<file path="config.mk">
export PLATFORM = ihp-sg13g2
export DESIGN_NAME = playfield_renderer
export DESIGN_NICKNAME = d
export VERILOG_FILES = /design/src/rtl/playfield_renderer.sv
export SDC_FILE = /design/constraint.sdc
export NUM_CORES = 1
export LEC_CHECK = 0
export BUFFER_PORTS_ARGS = -buffer_cell sg13g2_buf_4
export CAP_MARGIN = 20
export CORE_MARGIN = 22
export CORE_UTILIZATION = 54
export CTS_CLUSTER_DIAMETER = 50
export DETAILED_ROUTE_END_ITERATION = 7
export GPL_ROUTABILITY_DRIVEN = 0
export GPL_TIMING_DRIVEN = 0
export PLACE_DENSITY_LB_ADDON = 0.2
export SYNTH_ARGS = -nofsm -noshare
export SYNTH_HDL_FRONTEND = slang
export SYNTH_SLANG_ARGS = --single-unit
export TNS_END_PERCENT = 30
</file>
<file path="constraint.sdc">
create_clock -name clk -period 4.65 [get_ports clk]
set_input_delay 0.93 -clock clk [delete_from_list [all_inputs] [get_ports clk]]
set_output_delay 0.93 -clock clk [all_outputs]
set_load 0.02 [all_outputs]
</file>
<file path="src/rtl/playfield_renderer.sv">
// Per-pixel playfield renderer: walls, board cells, grid lines and line-clear flash.
// Two-stage pipeline from xaddr/yaddr to pix_color, plus the flash sequencing FSM.
module playfield_renderer #(
   parameter int unsigned X_START       = 470,
   parameter int unsigned Y_START       = 100,
   parameter int unsigned BLOCK         = 30,
   parameter int unsigned COLS          = 10,
   parameter int unsigned ROWS          = 20,
   parameter int unsigned WALL          = 1,
   parameter bit          GRID_EN       = 1'b1,
   parameter int unsigned FLASH_PERIOD  = 8,
   parameter int unsigned FLASH_TOGGLES = 6,
   parameter logic [11:0] WALL_COLOR    = 12'h333,
   parameter logic [11:0] BG_COLOR      = 12'h000,
   parameter logic [11:0] CELL_COLOR    = 12'hF80,
   parameter logic [11:0] GRID_COLOR    = 12'h111,
   parameter logic [11:0] FLASH_COLOR   = 12'hFFF,
   localparam int unsigned ROW_W        = (ROWS > 1) ? $clog2(ROWS) : 1
) (
   input  logic             clk,
   input  logic             rst,
   input  logic [10:0]      xaddr,
   input  logic [9:0]       yaddr,
   input  logic             frame_start,
   output logic [ROW_W-1:0] row_addr,
   input  logic [COLS-1:0]  row_data,
   input  logic             flash_req,
   input  logic [ROWS-1:0]  flash_mask,
   output logic             flash_busy,
   output logic             flash_done,
   output logic             on_board,
   output logic             is_wall,
   output logic [11:0]      pix_color
);

   localparam int unsigned COL_W = (COLS > 1) ? $clog2(COLS) : 1;
   localparam int unsigned FC_W  = $clog2(FLASH_PERIOD + 1);
   localparam int unsigned TC_W  = $clog2(FLASH_TOGGLES + 1);

   // One extra bit of headroom so the upper box bounds never overflow.
   localparam logic [11:0] X_LO    = 12'(X_START);
   localparam logic [11:0] X_HI    = 12'(X_START + (COLS + 2 * WALL) * BLOCK);
   localparam logic [11:0] BLK_X   = 12'(BLOCK);
   localparam logic [11:0] IX_LO   = 12'(WALL);
   localparam logic [11:0] IX_HI   = 12'(WALL + COLS);
   localparam logic [10:0] Y_LO    = 11'(Y_START);
   localparam logic [10:0] Y_HI    = 11'(Y_START + (ROWS + 2 * WALL) * BLOCK);
   localparam logic [10:0] BLK_Y   = 11'(BLOCK);
   localparam logic [10:0] IY_LO   = 11'(WALL);
   localparam logic [10:0] IY_HI   = 11'(WALL + ROWS);
   localparam logic [FC_W-1:0] FC_LAST = FC_W'(FLASH_PERIOD - 1);
   localparam logic [TC_W-1:0] TC_LAST = TC_W'(FLASH_TOGGLES - 1);

   typedef enum logic [1:0] {StIdle, StFlash, StDone} flash_state_e;

   // ---------------- Stage 1: region classification ----------------
   logic [11:0]      x_ext, dx, bx, ox;
   logic [10:0]      y_ext, dy, by, oy;
   logic             in_box, in_int, on_grid;
   logic [COL_W-1:0] col_c;
   logic [ROW_W-1:0] row_c;

   always_comb begin
      x_ext   = {1'b0, xaddr};
      y_ext   = {1'b0, yaddr};
      dx      = x_ext - X_LO;
      dy      = y_ext - Y_LO;
      bx      = dx / BLK_X;
      by      = dy / BLK_Y;
      ox      = dx % BLK_X;
      oy      = dy % BLK_Y;
      // Lower-bound tests come first, so coordinates left of / above the box never wrap in.
      in_box  = (x_ext >= X_LO) && (x_ext < X_HI) && (y_ext >= Y_LO) && (y_ext < Y_HI);
      in_int  = in_box && (bx >= IX_LO) && (bx < IX_HI) && (by >= IY_LO) && (by < IY_HI);
      on_grid = (ox == '0) || (oy == '0);
      col_c   = COL_W'(bx - IX_LO);
      row_c   = ROW_W'(by - IY_LO);
   end

   logic [ROW_W-1:0] row_q;

   // Board RAM address is presented in stage 1 so its data lines up with stage 2.
   assign row_addr = rst ? '0 : (in_int ? row_c : row_q);

   logic             s1_box_q, s1_int_q, s1_grid_q;
   logic [COL_W-1:0] s1_col_q;
   logic [ROW_W-1:0] s1_row_q;

   always_ff @(posedge clk) begin
      if (rst) begin
         row_q     <= '0;
         s1_box_q  <= 1'b0;
         s1_int_q  <= 1'b0;
         s1_grid_q <= 1'b0;
         s1_col_q  <= '0;
         s1_row_q  <= '0;
      end else begin
         row_q     <= row_addr;
         s1_box_q  <= in_box;
         s1_int_q  <= in_int;
         s1_grid_q <= on_grid;
         s1_col_q  <= col_c;
         s1_row_q  <= row_c;
      end
   end

   // ---------------- Flash FSM ----------------
   flash_state_e    state_q, state_d;
   logic            phase_q, phase_d;
   logic [FC_W-1:0] frame_cnt_q, frame_cnt_d;
   logic [TC_W-1:0] tog_cnt_q, tog_cnt_d;
   logic [ROWS-1:0] mask_q, mask_d;

   always_ff @(posedge clk) begin
      if (rst) begin
         state_q     <= StIdle;
         phase_q     <= 1'b0;
         frame_cnt_q <= '0;
         tog_cnt_q   <= '0;
         mask_q      <= '0;
      end else begin
         state_q     <= state_d;
         phase_q     <= phase_d;
         frame_cnt_q <= frame_cnt_d;
         tog_cnt_q   <= tog_cnt_d;
         mask_q      <= mask_d;
      end
   end

   always_comb begin
      state_d     = state_q;
      phase_d     = phase_q;
      frame_cnt_d = frame_cnt_q;
      tog_cnt_d   = tog_cnt_q;
      mask_d      = mask_q;
      unique case (state_q)
         StIdle: begin
            // A frame_start coinciding with the request is deliberately not counted.
            if (flash_req) begin
               state_d     = StFlash;
               mask_d      = flash_mask;
               phase_d     = 1'b1;
               frame_cnt_d = '0;
               tog_cnt_d   = '0;
            end
         end
         StFlash: begin
            if (frame_start) begin
               if (frame_cnt_q == FC_LAST) begin
                  frame_cnt_d = '0;
                  if (tog_cnt_q == TC_LAST) begin
                     state_d   = StDone;
                     phase_d   = 1'b0;
                     tog_cnt_d = '0;
                  end else begin
                     phase_d   = ~phase_q;
                     tog_cnt_d = tog_cnt_q + TC_W'(1);
                  end
               end else begin
                  frame_cnt_d = frame_cnt_q + FC_W'(1);
               end
            end
         end
         StDone:  state_d = StIdle;
         default: state_d = StIdle;
      endcase
   end

   assign flash_busy = (state_q == StFlash);
   assign flash_done = (state_q == StDone);

   // ---------------- Stage 2: color resolution ----------------
   logic        occupied, flash_hit;
   logic [11:0] color_d, color_q;
   logic        on_board_q, is_wall_q;

   always_comb begin
      occupied  = row_data[s1_col_q];
      flash_hit = s1_int_q && mask_q[s1_row_q] && phase_q;
      color_d   = BG_COLOR;
      if (s1_box_q && !s1_int_q) begin
         color_d = WALL_COLOR;
      end else if (flash_hit) begin
         color_d = FLASH_COLOR;
      end else if (s1_int_q && occupied) begin
         color_d = CELL_COLOR;
      end else if (s1_int_q && GRID_EN && s1_grid_q) begin
         color_d = GRID_COLOR;
      end
   end

   always_ff @(posedge clk) begin
      if (rst) begin
         color_q    <= '0;
         on_board_q <= 1'b0;
         is_wall_q  <= 1'b0;
      end else begin
         color_q    <= color_d;
         on_board_q <= s1_box_q;
         is_wall_q  <= s1_box_q && !s1_int_q;
      end
   end

   assign pix_color = color_q;
   assign on_board  = on_board_q;
   assign is_wall   = is_wall_q;

endmodule

</file>
Word-level counts from Yosys, hierarchy flattened:

Index checks and enable logic that the tools add are counted.

* order comparisons: 10
* mux-type cells: 29
* $add $sub $neg: 6
* reduce and logical (&&, ||, !) cells: 23
* bitwise logic cells: 1
* equal/unequal tests: 8
* divide/modulo/power cells: 4

Operator list (number)
* $mux 12: 2
* $div 12x5->12 const B: 1
* $ge 12x1->1 const B: 1
* $logic_and 1x1->1: 12
* $logic_not 12->1: 1
* $lt 12x4->1 const B: 1
* $mod 12x5->12 const B: 1
* $mux 3: 4
* $mux 4: 3
* $sub 11x9->12 const B: 1
* $div 11x5->11 const B: 1
* $ge 11x1->1 const B: 1
* $ge 11x9->1 const B: 1
* $logic_not 11->1: 1
* $lt 11x10->1 const B: 1
* $lt 11x5->1 const B: 1
* $mod 11x5->11 const B: 1
* $sub 10x7->11 const B: 1
* $ge 10x7->1 const B: 1
* $lt 10x10->1 const B: 1
* $mux 10: 1
* $mux 5: 2
* $mux 9: 1
* $mux 2: 4
* other kinds (28): 36

* word-level logic and storage cells: 96
* output and inout bits: 21
* register bits after elaboration: 61
* input port bits: 55

Longest topological paths before layout:

Gate-level depths: netlist (run 1).

* depth after elaboration: 10
* mapped depth: 20
* gate-level depth less buffers: 14

Worst setup path after synthesis (run 1):

Ideal clock, no wire load.

* kind: input to output
* from: input port xaddr[4]
* to: output port row_addr[0]
* cell stages on the path: 18
* required time: 3.720 ns
* path slack: 0.239 ns
* path buffers: 4
* data arrival time: 3.481 ns
* cells stage by stage: buf_4 > inv_2 > o21ai_1 > buf_2 > o21ai_1 > a221oi_1 > a21oi_1 > or4_1 > a21o_1 > buf_8 > nor3_1 > a221oi_1 > nor3_2 > xnor2_1 > or4_1 > a221oi_1 > buf_8 > mux2_1

* longest elaborated chain between the ends: 10
* elaborated cells on any way between the ends: 15
* classes of those cells: 1 x add/sub; 1 x div; 4 x order compare; 2 x mux; 7 x reduce/logical

Ends and longest elaborated chain
* start: declaration: line 22 `input logic [10:0] xaddr,`
* parallel branches: the longest is 5 deep, another holds $sub 11x9->12
* $logic_and 1x1->1 (*) (3 in series): line 74 `in_int = in_box && (bx >= IX_LO) && (bx < IX_HI) && (by >= IY_LO) && (by < IY_HI);`
* $mux 5 (*) (2 in series): line 83 `assign row_addr = rst ? '0 : (in_int ? row_c : row_q);`
* end: declaration: line 25 `output logic [ROW_W-1:0] row_addr,`

Every way passes the cells marked *.

Final worst setup path (run 1):

* from: input port xaddr[5]
* to: output port row_addr[2]

Same word-level chain as after synthesis.

==> results of run 1 <==
==> power by group <==
group / total, mW / internal [mW] / switching [mW]
logic: 0.526 / 0.259 / 0.266
registers: 0.701 / 0.686 / 0.0150
clock network: 0.168 / 0.0721 / 0.0959
total: 1.39 / 1.02 / 0.377
==> final cells by class <==
class                      instances  share of cell area (%)
multi-input combinational        545                    48.1
buffer                            58                    5.80
timing repair buffer             198                    17.7
tie                               55                    3.35
inverter                          27                    1.26
clock buffer                       9                    1.10
sequential                        55                    22.6
clock inverter                     1                  0.0457
==> Yosys cell counts, drive strengths merged <==
cell type	instances	area, um^2
nor2	54	399
a221oi	19	276
inv	27	149
a22oi	18	195
nand3	24	218
buf	62	737
or4	5	72.6
nand3b	10	127
mux2	19	345
and4	2	29.0
xnor2	16	232
nor3	24	232
nand2b	13	123
mux4	7	267
nor4	10	109
tiehi	1	7.26
or3	4	52.6
and3	3	38.1
a21o	30	381
dfrbpq	55	2690
nand2	85	624
and2	18	165
nor2b	27	245
a21oi	78	729
or2	11	99.8
xor2	5	72.6
o21ai	53	481
nand4	10	109
dlygate4sd2	1	14.5
==> worst max-delay path by stage <==
stage | from | endpoint | slack (ps) | depth (start not counted)
after floorplan | xaddr[4] | row_addr[0] | 240 | 18
after global placement | xaddr[5] | row_addr[2] | -250 | 19
after detailed placement | xaddr[5] | row_addr[2] | -860 | 22
after CTS | xaddr[2] | row_addr[2] | -60 | 22
after global routing | xaddr[5] | row_addr[2] | -380 | 23
final | xaddr[5] | row_addr[2] | -240 | 25
==> stage by stage <==
step / std cells / setup slack, ps
6_report: 948 / -240
5_1_grt: 948 / -384
4_1_cts: 940 / -60.9
3_5_place_dp: 837 / -857
3_3_place_gp: 803 / -251
2_1_floorplan: 745 / 239
==> layer usage <==
metal   global-route usage (%)  vias up
Metal1                       -     2935
Metal2                    26.7     2671
Metal3                    13.0      354
Metal4                   0.297        4
Metal5                       0        -
==> flip-flops by register name (all words and copies together), names as in the netlist <==
name and count:
s1_int_q 1, frame_cnt_q 4, s1_col_q 4, s1_grid_q 1, pix_color 6, on_board 1, s1_row_q 5, tog_cnt_q 3
row_q 5, state_q 2, phase_q 1, mask_q 20, s1_box_q 1, is_wall 1
==> cell families (layout without fill, tap and decap cells) <==
group	after synthesis	count (layout)
buffers and inverters	90	293
AOI/OAI and AO/OA	198	198
other	1	55
DFF	55	55
and+or+nand+nor	300	300
muxes	26	26
xor gates and xnor gates	21	21
==> worst max-delay path, cell delays in order <==
cell	delay [ps]
buf_16	50
buf_16	60
buf_16	60
nor2_2	40
a221oi_1	190
buf_2	150
a22oi_1	90
nand2b_2	180
buf_1	90
and2_2	90
a21oi_2	90
buf_2	150
or2_1	110
buf_8	80
nand3_1	80
a221oi_1	220
buf_1	130
nor3_2	60
xnor2_1	150
or4_1	260
a221oi_1	160
buf_2	140
buf_16	90
mux2_2	190
buf_8	90
==> what timing repair did <==
item                                    CTS  global route
gates resized for setup                  47            16
endpoints found under the setup margin    5             9
pin swaps                                30            22
setup buffers                            98            18
==> results.toml, run 1 <==
[outcome]
status = "finished, violations left"
violations = "setup timing"

[setup_path]
crit_fanout = 8
cp.required_ps = 3720
r2r-start = "state_q[0]$_SDFFE_PP0P_"
cp-start-kind = "input port"
rr_worst_depth = 9
crit_path_end_kind = "output port"
critical_path_class = "input port to output port"
rrSetupSlack_ps = 3120
r2r-end = "tog_cnt_q[2]$_SDFFE_PP0P_"
arrival_ps = 3960

[timing]
hold_ws_ps = 288
fmax_ghz = 0.205
worst_pin_slew_ps = 422
finClkSkew_ps = 6.62
setup_violations = 5
rsz0062_at_grt = "yes"
fanout_violations = 0
final.setup.tns_ps = -1120
finalHoldViolations = 0
slew_violations = 0
relSlewSlack_pct = 83.2
period_share_pct = 105
setup_ws_ps = -240
fin_crit_ps = 4890

[floorplanning]
fp.coreArea_um2 = 16800
die_area_um2 = 30500
pin_count = 76
n_tap_cell = 0
die_w_um = 175
start_util_pct = 55.0
row_count = 34
die_y_um = 175

[route]
drtIter0Drc = 537
wl_metal4_mm = 1.76
top_layer_used = "Metal5"
drtAntennaViolNets = 0
num_vias = 5964
drt_drc_violations_left = 0
drt_pre_antenna_iters = 5
dr_wl_metal3_mm = 8.60
wire_per_inst_um = 23.2
routed_via_density = 6.29
metal2_length_mm = 11.6
wl_mm = 22.0

[hold_path]
hold_depth = 2
hp-start = "frame_cnt_q[3]$_SDFFE_PP0P_"
hp-class = "flip-flop to flip-flop"
whs_endpoint = "frame_cnt_q[3]$_SDFFE_PP0P_"

[clock_tree]
cts_buffers = 9
cts.sinks = 55
clock_latency_ps = 230
cts_buffer_depth = 2
cts_max_level = 3
cts_hold_buf = 0
cts-root-buf = "buf_4"
cts_tree = "built"
clkTransAtPathRegs_ps = 50

[yosys]
yosys.area_share.simple_pct = 28.7
synth_xor_area_share_pct = 3.30
avgSynthCellArea_um2 = 13.3
synth-compound-area-share_pct = 22.4
synth_cell_types = 41
synth_comb_area_leader = "simple AND/OR/NAND/NOR gates"
yosysSeqAreaShare_pct = 29.2
ys_seq_elements = 55
syn_inst = 691
synth.area.mux_share_pct = 6.63
syn-cell-area_um2 = 9220
yosys_warnings = 1

[finish]
fillers = 826
multi_input_area_um2 = 5740
seqCellArea_um2 = 2690
stdcell_area_um2 = 11900
layout_common_cells = "buf_1 (147), nand2_1 (80), buf_4 (77)"
utilization_pct = 71.0
area_growth_pct = 29.2
antenna_cells = 0
nets = 1004
layout_commonest_cell = "buf_1"
drive_gt1_share_pct = 16.0

[placement]
placed_area_um2 = 10700
port_buffers = 58
hpwl_mm = 16.3

[power]
ir_drop_mv = 1.95
power_mw = 1.39
p_leak_nw = 379
powerDensity_nw_per_um2 = 117

[global_route]
grt_max_degree = 9
grt.total_usage_pct = 9.56
overflow = 0
antenna_found_initial = 0
grt_pass1_wl_mm = 35.0
grt_pass1_vias = 5651

[job]
cap_violations = 0
(Power assumes the default switching activity.)
==> run 2: changes to the inputs <==
--- a/config.mk
+++ b/config.mk
@@ -8,7 +8,7 @@
 export BUFFER_PORTS_ARGS = -buffer_cell sg13g2_buf_4
 export CAP_MARGIN = 20
 export CORE_MARGIN = 22
-export CORE_UTILIZATION = 54
+export CORE_UTILIZATION = 30
 export CTS_CLUSTER_DIAMETER = 50
 export DETAILED_ROUTE_END_ITERATION = 7
 export GPL_ROUTABILITY_DRIVEN = 0
==> results.toml, run 2 (synthesis results as in run 1) <==
[outcome]
status = "finished, violations left"
violations = "setup timing"

[clock_tree]
cts_hold_buf = 0
clock_latency_ps = 170
clkTransAtPathRegs_ps = 30
cts_buffers = 9
cts-root-buf = "buf_8"
cts.sinks = 55
cts_max_level = 3
cts_buffer_depth = 2
cts_tree = "built"

[floorplanning]
die_y_um = 219
die_w_um = 219
pin_count = 76
start_util_pct = 30.3
die_area_um2 = 48100
fp.coreArea_um2 = 30500
row_count = 46
n_tap_cell = 0

[setup_path]
critPathTopFamily = "buffers and inverters"
crit_path_end_kind = "output port"
r2r-end = "tog_cnt_q[2]$_SDFFE_PP0P_"
rrSetupSlack_ps = 3190
cp.required_ps = 3720
cp-startpoint = "xaddr[5]"
crit_fanout = 8
r2r-start = "state_q[0]$_SDFFE_PP0P_"
critical_path_class = "input port to output port"
max_stage_delay_ps = 220
cp-start-kind = "input port"
crit_slowest_cell = "or4_1"
crit_buf_inv = 11
arrival_ps = 3890
rr_worst_depth = 9

[route]
num_vias = 5593
top_layer_used = "Metal4"
wire_per_inst_um = 23.0
wl_metal4_um = 700
metal2_length_mm = 11.5
drt_pre_antenna_iters = 5
drtAntennaViolNets = 0
drtIter0Drc = 299
wl_mm = 22.2
drt_drc_violations_left = 0
dr_wl_metal3_mm = 9.98
routed_via_density = 5.80

[finish]
stdcell_area_um2 = 12200
antenna_cells = 0
largest-register = "mask_q"
drive_gt1_share_pct = 16.4
largest_reg_flops = 20
layout_common_cells = "buf_1 (159), nand2_1 (82), buf_4 (70)"
nets = 1021
fillers = 1999
layout_commonest_cell = "buf_1"
area_growth_pct = 32.2

[timing]
rsz0062_at_grt = "yes"
fmax_ghz = 0.208
setup_violations = 5
final.setup.tns_ps = -781
finClkSkew_ps = 4.40
slew_violations = 0
fanout_violations = 0
setup_ws_ps = -168
finalHoldViolations = 0
worst_pin_slew_ps = 355
fin_crit_ps = 4820
relSlewSlack_pct = 85.8
period_share_pct = 104

[placement]
port_buffers = 58
hpwl_mm = 17.0
placed_area_um2 = 10700

[global_route]
grt.total_usage_pct = 5.99
antenna_found_initial = 0
grt_max_degree = 9
grt_pass1_wl_mm = 34.6
overflow = 0
grt_pass1_vias = 5645

[hold_path]
whs_endpoint = "on_board$_SDFF_PP0_"
hold_depth = 1
hp-start = "s1_box_q$_SDFF_PP0_"
hp-class = "flip-flop to flip-flop"

[power]
ir_drop_mv = 2.04
p_leak_nw = 1200
powerDensity_nw_per_um2 = 123

[job]
cap_violations = 0
run 2: worst register-to-register path: stages (launching register included):
cell	delay, ps
dfrbpq_1	220
nor2b_1	280
and2_1	150
buf_1	140
o21ai_1	160
nor3_1	150
a22oi_1	90
inv_1	40
a22oi_1	60
nor2_1	60
run 2: worst max path at each step:
| stage | to | slack, ps | cells past startpoint |
|---|---|---|---|
| final | row_addr[1] | -170 | 25 |
| after global routing | row_addr[1] | -380 | 25 |
| after CTS | row_addr[2] | -120 | 23 |
| after detailed placement | row_addr[0] | -870 | 22 |
| after global placement | row_addr[1] | -320 | 19 |
| after floorplan | row_addr[0] | 240 | 18 |
run 2: report_power, final:
| part | switching (mW) | internal (mW) |
|---|---|---|
| Sequential | 0.0145 | 0.689 |
| Clock | 0.113 | 0.143 |
| Combinational | 0.264 | 0.273 |
| Total | 0.392 | 1.11 |
run 2: repair_timing:
item / CTS / global route
resized for setup: 34 / 32
setup endpoints to repair: 5 / 10
pin swaps: 26 / 33
setup buffers: 93 / 48
run 2: area by class of cell:
type | count | area [um^2] | area share, %
tie cells | 55 | 399 | 3.27
plain buffers | 60 | 713 | 5.85
flip-flops and latches | 55 | 2690 | 22.1
repair buffers | 213 | 2280 | 18.7
multi-input cells | 545 | 5750 | 47.1
clock inverters | 1 | 5.44 | 0.0446
inverters | 27 | 149 | 1.22
clock buffers | 9 | 212 | 1.74
run 2: through the flow:
stage	std cells	utilization, %	hold WS (ps)	power, mW	worst slack (ps)
after floorplan	745	-	259	1.02	239
after global placement	803	34.3	275	1.12	-325
after detailed placement	837	35.1	276	1.13	-873
after CTS	938	38.7	285	1.47	-117
after global routing	965	40.0	289	1.58	-381
final	965	40.0	280	1.50	-168
run 2: per-layer routing:
| metal | track usage, % | vias to the layer above |
|---|---|---|
| Metal4 | 0.240 | 0 |
| Metal5 | 0 | - |
| Metal3 | 9.75 | 136 |
| Metal1 | - | 2967 |
| Metal2 | 14.5 | 2490 |
